$ cat src/rtl/vedicmult_pipe.sv
// vedicmult_pipe - 3-stage pipelined Vedic multiplier with valid/ready streaming.
//
// Each WIDTH-bit operand is split into halves; stage 2 forms the four
// half-width Urdhva-Tiryagbhyam partial products, stage 3 sums them with
// CLA_BLOCK-grouped carry-lookahead adders. The whole pipe advances as one
// unit: adv = ~out_valid | out_ready, so an empty stage still waits behind
// a stalled output.
//
// Optional build macro: VEDIC_SIGNED_EN
//   defined   - a, b, prod are two's complement; stage 1 stores magnitudes
//               and the product sign, stage 3 negates the result.
//   undefined - unsigned only; no sign logic exists.
//
// Ports:
//   clk        in   clock, rising edge
//   rst_n      in   asynchronous active-low reset
//   in_valid   in   a/b valid
//   in_ready   out  operands accepted this cycle (equals adv)
//   a, b       in   WIDTH-bit operands
//   out_valid  out  prod valid
//   out_ready  in   consumer takes prod
//   prod       out  2*WIDTH-bit product
//   busy       out  any stage holds a valid operation
module vedicmult_pipe #(
   parameter int WIDTH     = 8,
   parameter int CLA_BLOCK = 4
) (
   input  logic                 clk,
   input  logic                 rst_n,
   input  logic                 in_valid,
   output logic                 in_ready,
   input  logic [WIDTH-1:0]     a,
   input  logic [WIDTH-1:0]     b,
   output logic                 out_valid,
   input  logic                 out_ready,
   output logic [2*WIDTH-1:0]   prod,
   output logic                 busy
);

   localparam int H  = WIDTH / 2;
   localparam int PW = 2 * WIDTH;

   // Urdhva-Tiryagbhyam: column k of the product is the sum of all cross
   // terms x[i]&y[j] with i+j==k plus the carry out of column k-1.
   function automatic logic [WIDTH-1:0] vedic_half(input logic [H-1:0] x,
                                                   input logic [H-1:0] y);
      logic [WIDTH-1:0] res;
      logic [WIDTH:0]   acc;
      logic [WIDTH:0]   carry;
      res   = '0;
      carry = '0;
      for (int k = 0; k < 2*H-1; k++) begin
         acc = carry;
         for (int i = 0; i < H; i++) begin
            for (int j = 0; j < H; j++) begin
               if (i + j == k)
                  acc = acc + {{WIDTH{1'b0}}, x[i] & y[j]};
            end
         end
         res[k] = acc[0];
         carry  = acc >> 1;
      end
      res[WIDTH-1] = carry[0];
      return res;
   endfunction

   // Carry-lookahead adder: each CLA_BLOCK group forms its group generate /
   // propagate so the block carry-out depends only on the block carry-in.
   function automatic logic [PW-1:0] cla_add(input logic [PW-1:0] x,
                                             input logic [PW-1:0] y,
                                             input logic          cin);
      logic [PW-1:0] g;
      logic [PW-1:0] p;
      logic [PW:0]   c;
      logic          gg;
      logic          gp;
      g    = x & y;
      p    = x ^ y;
      c    = '0;
      c[0] = cin;
      for (int blk = 0; blk < PW / CLA_BLOCK; blk++) begin
         gg = 1'b0;
         gp = 1'b1;
         for (int i = 0; i < CLA_BLOCK; i++) begin
            int idx;
            idx        = blk * CLA_BLOCK + i;
            c[idx+1]   = g[idx] | (p[idx] & c[idx]);
            gg         = g[idx] | (p[idx] & gg);
            gp         = gp & p[idx];
         end
         c[(blk+1)*CLA_BLOCK] = gg | (gp & c[blk*CLA_BLOCK]);
      end
      return p ^ c[PW-1:0];
   endfunction

   logic             adv;
   logic             v1_q, v1_d, v2_q, v2_d, v3_q, v3_d;
   logic [WIDTH-1:0] a1_q, a1_d, b1_q, b1_d;
   logic [WIDTH-1:0] ll_q, ll_d, lh_q, lh_d, hl_q, hl_d, hh_q, hh_d;
   logic [PW-1:0]    p3_q, p3_d;
   logic [PW-1:0]    mid_sum, part_sum, p_full;
`ifdef VEDIC_SIGNED_EN
   logic             s1_q, s1_d, s2_q, s2_d;
`endif

   assign adv       = ~v3_q | out_ready;
   assign in_ready  = adv;
   assign out_valid = v3_q;
   assign prod      = p3_q;
   assign busy      = v1_q | v2_q | v3_q;

   // stage 1: operand capture
   always_comb begin
      v1_d = v1_q;
      a1_d = a1_q;
      b1_d = b1_q;
`ifdef VEDIC_SIGNED_EN
      s1_d = s1_q;
`endif
      if (adv) begin
         v1_d = in_valid;
`ifdef VEDIC_SIGNED_EN
         // -2^(WIDTH-1) negates to itself, which read unsigned is the exact magnitude
         a1_d = a[WIDTH-1] ? (~a + {{(WIDTH-1){1'b0}}, 1'b1}) : a;
         b1_d = b[WIDTH-1] ? (~b + {{(WIDTH-1){1'b0}}, 1'b1}) : b;
         s1_d = a[WIDTH-1] ^ b[WIDTH-1];
`else
         a1_d = a;
         b1_d = b;
`endif
      end
   end

   // stage 2: half-width partial products
   always_comb begin
      v2_d = v2_q;
      ll_d = ll_q;
      lh_d = lh_q;
      hl_d = hl_q;
      hh_d = hh_q;
`ifdef VEDIC_SIGNED_EN
      s2_d = s2_q;
`endif
      if (adv) begin
         v2_d = v1_q;
         ll_d = vedic_half(a1_q[H-1:0],     b1_q[H-1:0]);
         lh_d = vedic_half(a1_q[H-1:0],     b1_q[WIDTH-1:H]);
         hl_d = vedic_half(a1_q[WIDTH-1:H], b1_q[H-1:0]);
         hh_d = vedic_half(a1_q[WIDTH-1:H], b1_q[WIDTH-1:H]);
`ifdef VEDIC_SIGNED_EN
         s2_d = s1_q;
`endif
      end
   end

   // stage 3: P = LL + ((LH+HL) << H) + (HH << WIDTH), all at full product width
   always_comb begin
      mid_sum  = cla_add({{WIDTH{1'b0}}, lh_q}, {{WIDTH{1'b0}}, hl_q}, 1'b0);
      part_sum = cla_add({{WIDTH{1'b0}}, ll_q}, mid_sum << H, 1'b0);
      p_full   = cla_add(part_sum, {hh_q, {WIDTH{1'b0}}}, 1'b0);
`ifdef VEDIC_SIGNED_EN
      if (s2_q)
         p_full = cla_add(~p_full, '0, 1'b1);
`endif
      v3_d = v3_q;
      p3_d = p3_q;
      if (adv) begin
         v3_d = v2_q;
         p3_d = p_full;
      end
   end

   always_ff @(posedge clk or negedge rst_n) begin
      if (!rst_n) begin
         v1_q <= 1'b0;
         v2_q <= 1'b0;
         v3_q <= 1'b0;
         a1_q <= '0;
         b1_q <= '0;
         ll_q <= '0;
         lh_q <= '0;
         hl_q <= '0;
         hh_q <= '0;
         p3_q <= '0;
`ifdef VEDIC_SIGNED_EN
         s1_q <= 1'b0;
         s2_q <= 1'b0;
`endif
      end else begin
         v1_q <= v1_d;
         v2_q <= v2_d;
         v3_q <= v3_d;
         a1_q <= a1_d;
         b1_q <= b1_d;
         ll_q <= ll_d;
         lh_q <= lh_d;
         hl_q <= hl_d;
         hh_q <= hh_d;
         p3_q <= p3_d;
`ifdef VEDIC_SIGNED_EN
         s1_q <= s1_d;
         s2_q <= s2_d;
`endif
      end
   end

endmodule

$ cat config.mk
export PLATFORM = ihp-sg13g2
export DESIGN_NAME = vedicmult_pipe
export DESIGN_NICKNAME = d
export VERILOG_FILES = /design/src/rtl/vedicmult_pipe.sv
export SDC_FILE = /design/constraint.sdc
export NUM_CORES = 1
export LEC_CHECK = 0
export BUFFER_PORTS_ARGS = -buffer_cell sg13g2_buf_2
export CAP_MARGIN = 0
export CORE_ASPECT_RATIO = 0.75
export CORE_MARGIN = 22
export CORE_UTILIZATION = 40
export CTS_BUF_LIST = sg13g2_buf_8
export DETAILED_ROUTE_END_ITERATION = 7
export PLACE_DENSITY = 0.57
export SLEW_MARGIN = 20
export SYNTH_ARGS = -nofsm -noshare
export SYNTH_HDL_FRONTEND = slang
export SYNTH_SLANG_ARGS = --single-unit
$ cat constraint.sdc
create_clock -name clk -period 4.8 [get_ports clk]
set_input_delay 0.72 -clock clk [delete_from_list [all_inputs] [get_ports clk]]
set_output_delay 0.72 -clock clk [all_outputs]
set_load 0.02 [all_outputs]
==> metrics.txt, run 1 <==
status=finished with violations; failing checks=max-fanout violations; Pwr Density=281.5 mW/mm2; Post-CTS Repair Setup Buffers=0; Rows=37; Crit. End Element=flop; RSZ-0062 raised after global routing=false; Final Power=3.123 mW; Post-Syn Area=0.01063 mm2; Tapcells=0; Reg clk slew, reported paths=0.03 ns; Cells after Synth=806; final wirelength=21300 um; first-pass GRT wire length=34420 um; final hold vios=0; Die Width=232.2 um; grt ovf=0; CP Launch Type=flop; number of synthesized register bits=67; fin crit share=0.5961; drt wl/cell=25.06 um; TritonCTS Buffers=17; GPL Wtd Cong=0.4873; Sw Share=0.3818; slew margin rel.=0.8221; Worst Clk Skew=0.006995 ns; overall routing resource usage=0.06763; vias in the first global route=5474; highest routed layer=Metal4; routed vias/inst=6.501; syn_nets=826; Metal4 wire length=831 um; post-route antenna net violation count=0; H-tree Lvls=4; core area=0.02632 mm2; routed via count=5526; max-fanout violation count=1; DP Wirelength=16920 um; Hold WC Path Type=reg2reg; Int Pwr=1.930 mW; Final min period=2.861 ns; # diodes=0; distinct cell type count after synthesis=36; CTS root buf=buf_8; peak fanout along the critical path=8; hold buffer count at CTS=0; Die Ht=185.2 um; share of layout cells above drive strength 1=0.07647; Synth Flop Type=dfrbpq_1; TritonRoute pass-1 iters=4; Arr. time, crit path=2.96 ns; clock net sink count=67; input/output buffers=38; initial DRC count=285; Slew Viols, Final=0; setup tns final=0 ns; max frequency=0.3495 GHz; Ys Warns=1; register area share after synthesis=0.3088; Max-Cap Viols=0; CTS tree=done; Metal3 WL=9879 um; largest net degree at the start of global routing=17; Req. time, crit path=4.90 ns; total die area=0.04301 mm2; kind of critical path=reg2reg; actual slew at the worst max-slew pin=0.4461 ns; biggest area consumer among synthesized cells=dfrbpq_1; initial antenna violation count=0; initial core utilization=0.4040; Synth area leaders=dfrbpq_1 31%, xnor2_1 9.6%, nand2_1 8.1%; Yosys top cell area share=0.3088; Clock Latency Late Sink=0.23 ns; post_cts resized=0; drt drc=0; Ports=39; clock power share=0.145; Pleak=1001 nW; deepest clock path buffer count=2; final net count=859; Syn-to-layout area delta=4.370%; share of power burned in registers=0.376; Setup-failing EPs final=0; Syn Area/Cell=13.19 um2; Worst VDD drop=0.005542 V; wl on Metal2=10590 um; P_sw=1.192 mW; combinational group share of total power=0.479
==> cell families (layout without fill, tap and decap cells) <==
group,after synthesis,count (layout),synth area share
simple gates,325,325,0.2629
compound gates,197,197,0.1853
buf+inv,110,154,0.08705
xor+xnor,79,79,0.1079
flops,67,67,0.3088
mux,28,28,0.04813
==> power groups by stage <==
stage | logic [mW] | registers (mW) | clock network (mW)
after floorplan | 1.30 | 1.14 | 0
after global placement | 1.45 | 1.18 | 0
after detailed placement | 1.49 | 1.18 | 0
after CTS | 1.50 | 1.18 | 0.461
after global routing | 1.69 | 1.20 | 0.485
final | 1.50 | 1.17 | 0.452
==> registers in the layout (all words and copies together), names as in the netlist <==
register / count
hl_q: 8
hh_q: 8
v1_q: 1
ll_q: 8
v2_q: 1
b1_q: 8
a1_q: 8
prod: 16
lh_q: 8
out_valid: 1
==> layout make-up <==
class,instances,area [um2]
multi-input cells,629,6423
inverters,28,152.4
repair buffers,96,765.7
clock buffers,17,401.0
flip-flops and latches,67,3282
fillers,1643,15220
clock inverters,13,70.76
==> synthesized netlist by cell type (2+ instances only) <==
cell,count
nand2_1,118
o21ai_1,90
xnor2_1,70
dfrbpq_1,67
buf_1,65
nor2_1,60
a21oi_1,59
inv_1,28
mux2_1,26
and2_1,25
nand3_1,20
a221oi_1,19
nand4_1,17
nor3_1,17
or2_1,17
a21o_1,15
a22oi_1,14
nand2b_1,10
xor2_1,9
and3_1,7
buf_4,7
and4_1,6
nor2b_1,6
buf_8,5
nor4_1,5
buf_2,4
or4_1,4
nor2_2,3
or3_1,3
mux2_2,2
nand3b_1,2
or2_2,2
==> per-layer routing <==
metal	vias to the layer above	GRT usage
Metal5	-	0
Metal4	0	0.0005225
Metal3	177	0.1100
Metal2	2485	0.1669
Metal1	2864	-
==> metrics by stage <==
stage / instance area (um2) / setup WS, ns / instances / hold slack, ns / utilization
after CTS: 11100 / 1.933 / 850 / 0.2853 / 0.4216
after global placement: 10620 / 2.055 / 820 / 0.2728 / 0.4037
final: 11100 / 1.939 / 850 / 0.2815 / 0.4216
after detailed placement: 10620 / 1.952 / 820 / 0.2761 / 0.4037
after floorplan: 10630 / 2.432 / 806 / 0.2620 / -
after global routing: 11100 / 1.633 / 850 / 0.2903 / 0.4216
==> critical path, stage by stage, from the launching register on <==
cell,delay [ns]
dfrbpq_1,0.24
xor2_1,0.22
mux2_1,0.21
nor4_2,0.25
o21ai_1,0.19
nand3_1,0.17
and4_1,0.34
nor4_1,0.10
a221oi_1,0.40
a221oi_1,0.19
a22oi_1,0.20
or4_1,0.12
nand4_1,0.09
==> worst paths after layout <==
kind / depth (start not counted) / slack [ns] / from / to
worst max-delay path: 12 / 1.94 / lh_q[1] / prod[15]
worst min-delay path: 2 / 0.28 / prod[6] / prod[6]
worst max register to register: 12 / 1.94 / lh_q[1] / prod[15]
worst min register to register: 2 / 0.28 / prod[6] / prod[6]
max in group asynchronous: 5 / 3.02 / rst_n / ll_q[4]
min in group asynchronous: 1 / 0.71 / rst_n / prod[11]
==> layout by cell type (no fill, tap or decap), drive strengths merged, types with 7 or more instances in the layout <==
master  synthesis  layout
mux2           28      28
a21oi          59      59
a221oi         19      19
a22oi          14      14
o21ai          90      90
nand4          17      17
inv            28      41
nand2b         10      10
nor2b           7       7
and3            7       7
xnor2          70      70
nand2         118     118
and2           25      25
dfrbpq         67      67
or2            19      19
buf            82     113
nor2           63      63
nor3           17      17
nand3          20      20
xor2            9       9
a21o           15      15
Note: power is estimated with default switching activity, not from simulation.
==> run 2, diff against run 1 <==
ABC_AREA = 1   (was not set)
PLACE_DENSITY = 0.6   (was 0.57)
clock period = 2.6 ns   (was 4.8 ns; I/O delays follow)
==> run 2 against run 1 <==
Net effect:
- the flow still finishes with violations (max-fanout violations)
- non-clock buffer count is 29 higher
- area after synthesis is 12% lower
- global-route usage is 0.43 points lower
- die area is 9.5% lower
- first-iteration DRC count is 4.9% lower
- setup slack worse by 1.9 ns
- core utilization is 4.2 points higher
- total power is 96% higher
- via count is 14% lower
- fmax is 14% higher
- final area is 5.3% lower
- critical path type unchanged
- largest power group unchanged
- highest routed layer is now Metal5
==> metrics.txt, run 2 <==
Slew Viols, Final=0; Rows=34; Die Ht=176.4 um; drt drc=0; reg2reg start=b1_q[4]; Hold WC Path Type=reg2reg; Worst Clk Skew=0.003900 ns; Arr. time, crit path=2.63 ns; routed vias/inst=5.687; GPL Wtd Cong=0.4836; TritonCTS Buffers=17; initial core utilization=0.4130; kind of critical path=reg2reg; Clock Latency Late Sink=0.23 ns; Cells after Synth=709; biggest area consumer among synthesized cells=dfrbpq_1; overall routing resource usage=0.06336; core area=0.02264 mm2; clock net sink count=67; synth cell count leaders=143 x nand2_1, 77 x inv_1, 67 x dfrbpq_1; largest net degree at the start of global routing=17; Synth Flop Type=dfrbpq_1; setup tns final=0 ns; Worst VDD drop=0.01215 V; max-fanout violation count=1; Tapcells=0; crit path launch=b1_q[4]; RSZ-0062 raised after global routing=true; CTS tree=done; final wirelength=18480 um; Crit. End Element=flop; actual slew at the worst max-slew pin=0.2522 ns; Placement Setup Slack=0.04510 ns; Placed Cells=761; H-tree Lvls=4; slew margin rel.=0.8994; routed via count=4749; initial antenna violation count=0; final net count=844; failing checks=max-fanout violations; distinct cell type count after synthesis=25; Synth area leaders=dfrbpq_1 35%, nand2_1 11%, nand2_2 7.1%; max frequency=0.3971 GHz; commonest non-fill, non-tap cell in the layout=nand2_1; Req. time, crit path=2.71 ns; max reg flops=16; input/output buffers=38; Max-Cap Viols=0; dpl cell area=0.009629 mm2; register area share after synthesis=0.3511; setup ws final=0.08187 ns; commonest non-fill, non-tap cells in the layout=138 x nand2_1, 87 x inv_1, 81 x buf_1; Pwr Density=583.4 mW/mm2; most frequent cell after synthesis=nand2_1; worst hold slack=0.2963 ns; peak fanout along the critical path=5; final standard cell area without fillers=0.01051 mm2; Yosys top cell area share=0.3511; drt wl/cell=22.13 um; number of synthesized register bits=67; grt ovf=0; post-route antenna net violation count=0; P_sw=2.248 mW; clock power share=0.132; total die area=0.03890 mm2; share of power burned in registers=0.358; Int Pwr=3.879 mW; vias in the first global route=4522; hold buffer count at CTS=0; Util after Layout=0.4640; syn_nets=729; Sw Share=0.3669; share of layout cells above drive strength 1=0.2383; critical hold path startpoint=v2_q; Setup-failing EPs final=0; Syn-to-layout area delta=12.36%; Post-Syn Area=0.009350 mm2; Non-Filler Instances=835; Reg clk slew, reported paths=0.03 ns; # diodes=0; TritonRoute pass-1 iters=4; final hold vios=0; Final min period=2.518 ns; deepest clock path buffer count=2; Ys Warns=1; Ports=39; Final Power=6.129 mW; first-pass GRT wire length=28490 um; Die Width=220.5 um; fin crit share=0.9685; combinational group share of total power=0.510; DP Wirelength=14570 um; CTS root buf=buf_8; initial DRC count=271; CP Launch Type=flop; Syn Area/Cell=13.19 um2; status=finished with violations; Pleak=804.0 nW
==> run 2: final cells by class <==
type / count / area [um2]
multi-input cells: 515 / 5138
clock inverters: 13 / 70.76
inverters: 98 / 577.0
repair buffers: 125 / 1016
fillers: 1432 / 12130
clock buffers: 17 / 401.0
flip-flops and latches: 67 / 3302
==> run 2: timing repair <==
action,CTS,global route
setup endpoints to repair,0,13
resized for setup,0,23
setup buffers,0,44
==> run 2: kinds of logic (layout without fill, tap and decap cells) <==
group                     Yosys count  count (layout)  synth area share
DFF                                67              67            0.3511
buffers and inverters             127             253            0.1019
muxes                              16              16           0.03105
and+or+nand+nor                   348             348            0.3206
xor gates and xnor gates           60              60           0.09315
AOI/OAI and AO/OA                  91              91            0.1023
==> run 2: power by group through the flow <==
| stage | Sequential (mW) | Clock, mW | Combinational [mW] |
|---|---|---|---|
| 6_report | 2.19 | 0.812 | 3.12 |
| 5_1_grt | 2.24 | 0.876 | 3.50 |
| 4_1_cts | 2.20 | 0.826 | 2.88 |
| 3_5_place_dp | 2.21 | 0 | 2.87 |
| 3_3_place_gp | 2.20 | 0 | 2.78 |
| 2_1_floorplan | 2.19 | 0 | 2.33 |
==> run 2: path summary, 6_finish.rpt <==
kind / end / slack [ns] / depth (start not counted)
worst max register to register: hh_q[6] / 0.08 / 24
worst min-delay path: out_valid / 0.30 / 2
min in group asynchronous: prod[0] / 0.40 / 1
max in group asynchronous: hl_q[4] / 1.47 / 4
worst min register to register: out_valid / 0.30 / 2
worst max-delay path: hh_q[6] / 0.08 / 24
==> run 2: layer usage <==
layer   vias to the layer above  routed length [um]  global-route usage
Metal1                     2521                   -                   -
Metal2                     2090               10040              0.1587
Metal3                      136                7764              0.1007
Metal4                        2                 661           0.0005722
Metal5                        -                   6                   0
==> run 2: worst max-delay path, stage by stage, from the launching register on <==
cell	delay, ns
dfrbpq_2	0.25
buf_8	0.10
nand2_1	0.09
inv_2	0.07
nand3_1	0.11
nand3_1	0.09
nand2_2	0.07
nand3_1	0.08
buf_1	0.10
inv_2	0.03
a21oi_2	0.07
xor2_1	0.18
inv_2	0.08
xnor2_1	0.13
nor2_2	0.10
inv_2	0.04
nand3_1	0.06
nand3_1	0.14
nand2_2	0.07
nand3_1	0.12
a21oi_2	0.12
nand2b_1	0.09
nand3_1	0.07
nand3_1	0.08
nand2_1	0.04
==> run 3, diff against run 2 <==
ABC_AREA = 0   (was 1)
==> run 3 against run 2 <==
Net effect:
- the flow still finishes with violations (max-fanout violations)
- fmax rose by 5.0%
- combinational power fell by 9.0%
- wire length increased by 12%
- clock skew is 0.014 ns higher
- setup slack better by 0.12 ns
- register-to-register slack gained 0.12 ns
- core utilization fell by 3.4 points
- sequential power about the same
==> metrics.txt, run 3 (synthesis gave the netlist of run 1 again) <==
r2r endpoint=prod[15]; largest net degree at the start of global routing=17; CP max-delay cell=dfrbpq_1; CTS root buf=buf_8; final standard cell area without fillers=0.01131 mm2; grt ovf=0; worst hold slack=0.2785 ns; total die area=0.04301 mm2; Die Ht=185.2 um; Pleak=978.6 nW; Ports=39; Final min period=2.397 ns; hold buffer count at CTS=0; Syn-to-layout area delta=6.401%; Reg clk slew, reported paths=0.03 ns; status=finished with violations; clock net sink count=67; overall routing resource usage=0.06598; max frequency=0.4171 GHz; Clock Latency Late Sink=0.23 ns; final wirelength=20650 um; deepest clock path buffer count=2; # diodes=0; fin crit share=0.9220; drt wl/cell=23.49 um; initial antenna violation count=0; initial core utilization=0.4040; setup tns final=0 ns; CP Cell Sequence=xor2_1 -> buf_1 -> a21oi_1 -> nor4_2 -> o21ai_1 -> nand3_1 -> buf_1 -> nand4_1 -> mux2_1 -> nand2_1 -> a221oi_1 -> a22oi_1 -> or4_1 -> nand4_1; Metal3 WL=9898 um; RSZ-0062 raised after global routing=false; commonest non-fill, non-tap cell in the layout=nand2_1; share of layout cells above drive strength 1=0.07736; Max-Cap Viols=0; max reg flops=16; slew margin rel.=0.8530; routed vias/inst=6.249; CTS tree=done; first-pass GRT wire length=33620 um; Crit. End Element=flop; Req. time, crit path=2.71 ns; TritonRoute pass-1 iters=4; Placement Setup Slack=0.07810 ns; DP Wirelength=16350 um; Worst Clk Skew=0.01796 ns; Tapcells=0; Final Power=5.838 mW; Slew Viols, Final=0; Worst R2R Setup Slack=0.20 ns; actual slew at the worst max-slew pin=0.3686 ns; input/output buffers=38; Worst VDD drop=0.01168 V; kind of critical path=reg2reg; initial DRC count=259; H-tree Lvls=4; drt drc=0; setup ws final=0.2027 ns; TritonCTS Buffers=17; peak fanout along the critical path=6; Hold WC Path Type=reg2reg; Setup-failing EPs final=0; commonest non-fill, non-tap cells in the layout=118 x nand2_1, 90 x o21ai_1, 85 x buf_1; CP Capture Point=prod[15]; Rows=37; final net count=888; max incr delay on CP=0.24 ns; crit path launch=lh_q[1]; CP Launch Type=flop; FF-to-FF path depth=14; Arr. time, crit path=2.51 ns; post-route antenna net violation count=0; vias in the first global route=5493; max-fanout violation count=1; routed via count=5493; Pwr Density=516.1 mW/mm2; failing checks=max-fanout violations; GPL Wtd Cong=0.4818; dpl cell area=0.01078 mm2; core area=0.02632 mm2; Die Width=232.2 um; final hold vios=0; wl on Metal2=10080 um; critical hold path startpoint=prod[4]; reg2reg start=lh_q[1]; Metal4 wire length=570 um
[run 3: cell types whose count changed in the layout (fill, tap and decap cells not counted), moves of 32 or more]
| cell | change |
|---|---|
| nand2_2 | -66 |
| o21ai_1 | +63 |
| inv_1 | -46 |
| nand3_1 | -46 |
| nor2_1 | +33 |
| xnor2_1 | +32 |
[run 3: final cells by class]
type | instances | area (um2)
Clock buffer | 17 | 401.0
Clock inverter | 13 | 70.76
Fill cell | 1696 | 15010
Inverter | 28 | 152.4
Multi-Input combinational cell | 629 | 6425
Sequential cell | 67 | 3282
Timing Repair Buffer | 125 | 979.8
[run 3: worst max-delay path, delay by kind of cell, from the launching register on]
family / cells / cell delay, ns
AOI/OAI and AO/OA: 4 / 0.55
xor gates and xnor gates: 1 / 0.16
buffers and inverters: 2 / 0.26
DFF: 1 / 0.24
muxes: 1 / 0.19
and+or+nand+nor: 6 / 0.89
[run 3: per-layer routing]
layer / GRT usage / share of wire / up-vias
Metal2: 0.1538 / 0.49 / 2468
Metal1: - / - / 2923
Metal3: 0.1146 / 0.48 / 98
Metal4: 0 / 0.028 / 4
Metal5: 0 / 0.0049 / -
[run 3: worst min path at each step]
stage	endpoint	slack, ns	cells after the start
after detailed placement	prod[4]	0.28	2
after global placement	ll_q[0]	0.27	2
final	prod[4]	0.28	2
after CTS	prod[4]	0.29	2
after floorplan	ll_q[2]	0.26	2
after global routing	prod[4]	0.29	2
[run 3: repair_timing]
item,CTS,global route
setup buffers,0,7
setup endpoints to repair,0,4
resized for setup,0,1
[run 3: metrics by stage]
stage / utilization / std cells
floorplan: - / 806
global placement: 0.4098 / 842
detailed placement: 0.4098 / 842
CTS: 0.4277 / 872
global route: 0.4298 / 879
finish: 0.4298 / 879
[run 3: where the power goes]
group          internal (mW)  total, mW  switching [mW]
logic                   1.23       2.84            1.61
registers               1.93       2.17           0.249
clock network          0.490      0.822           0.331
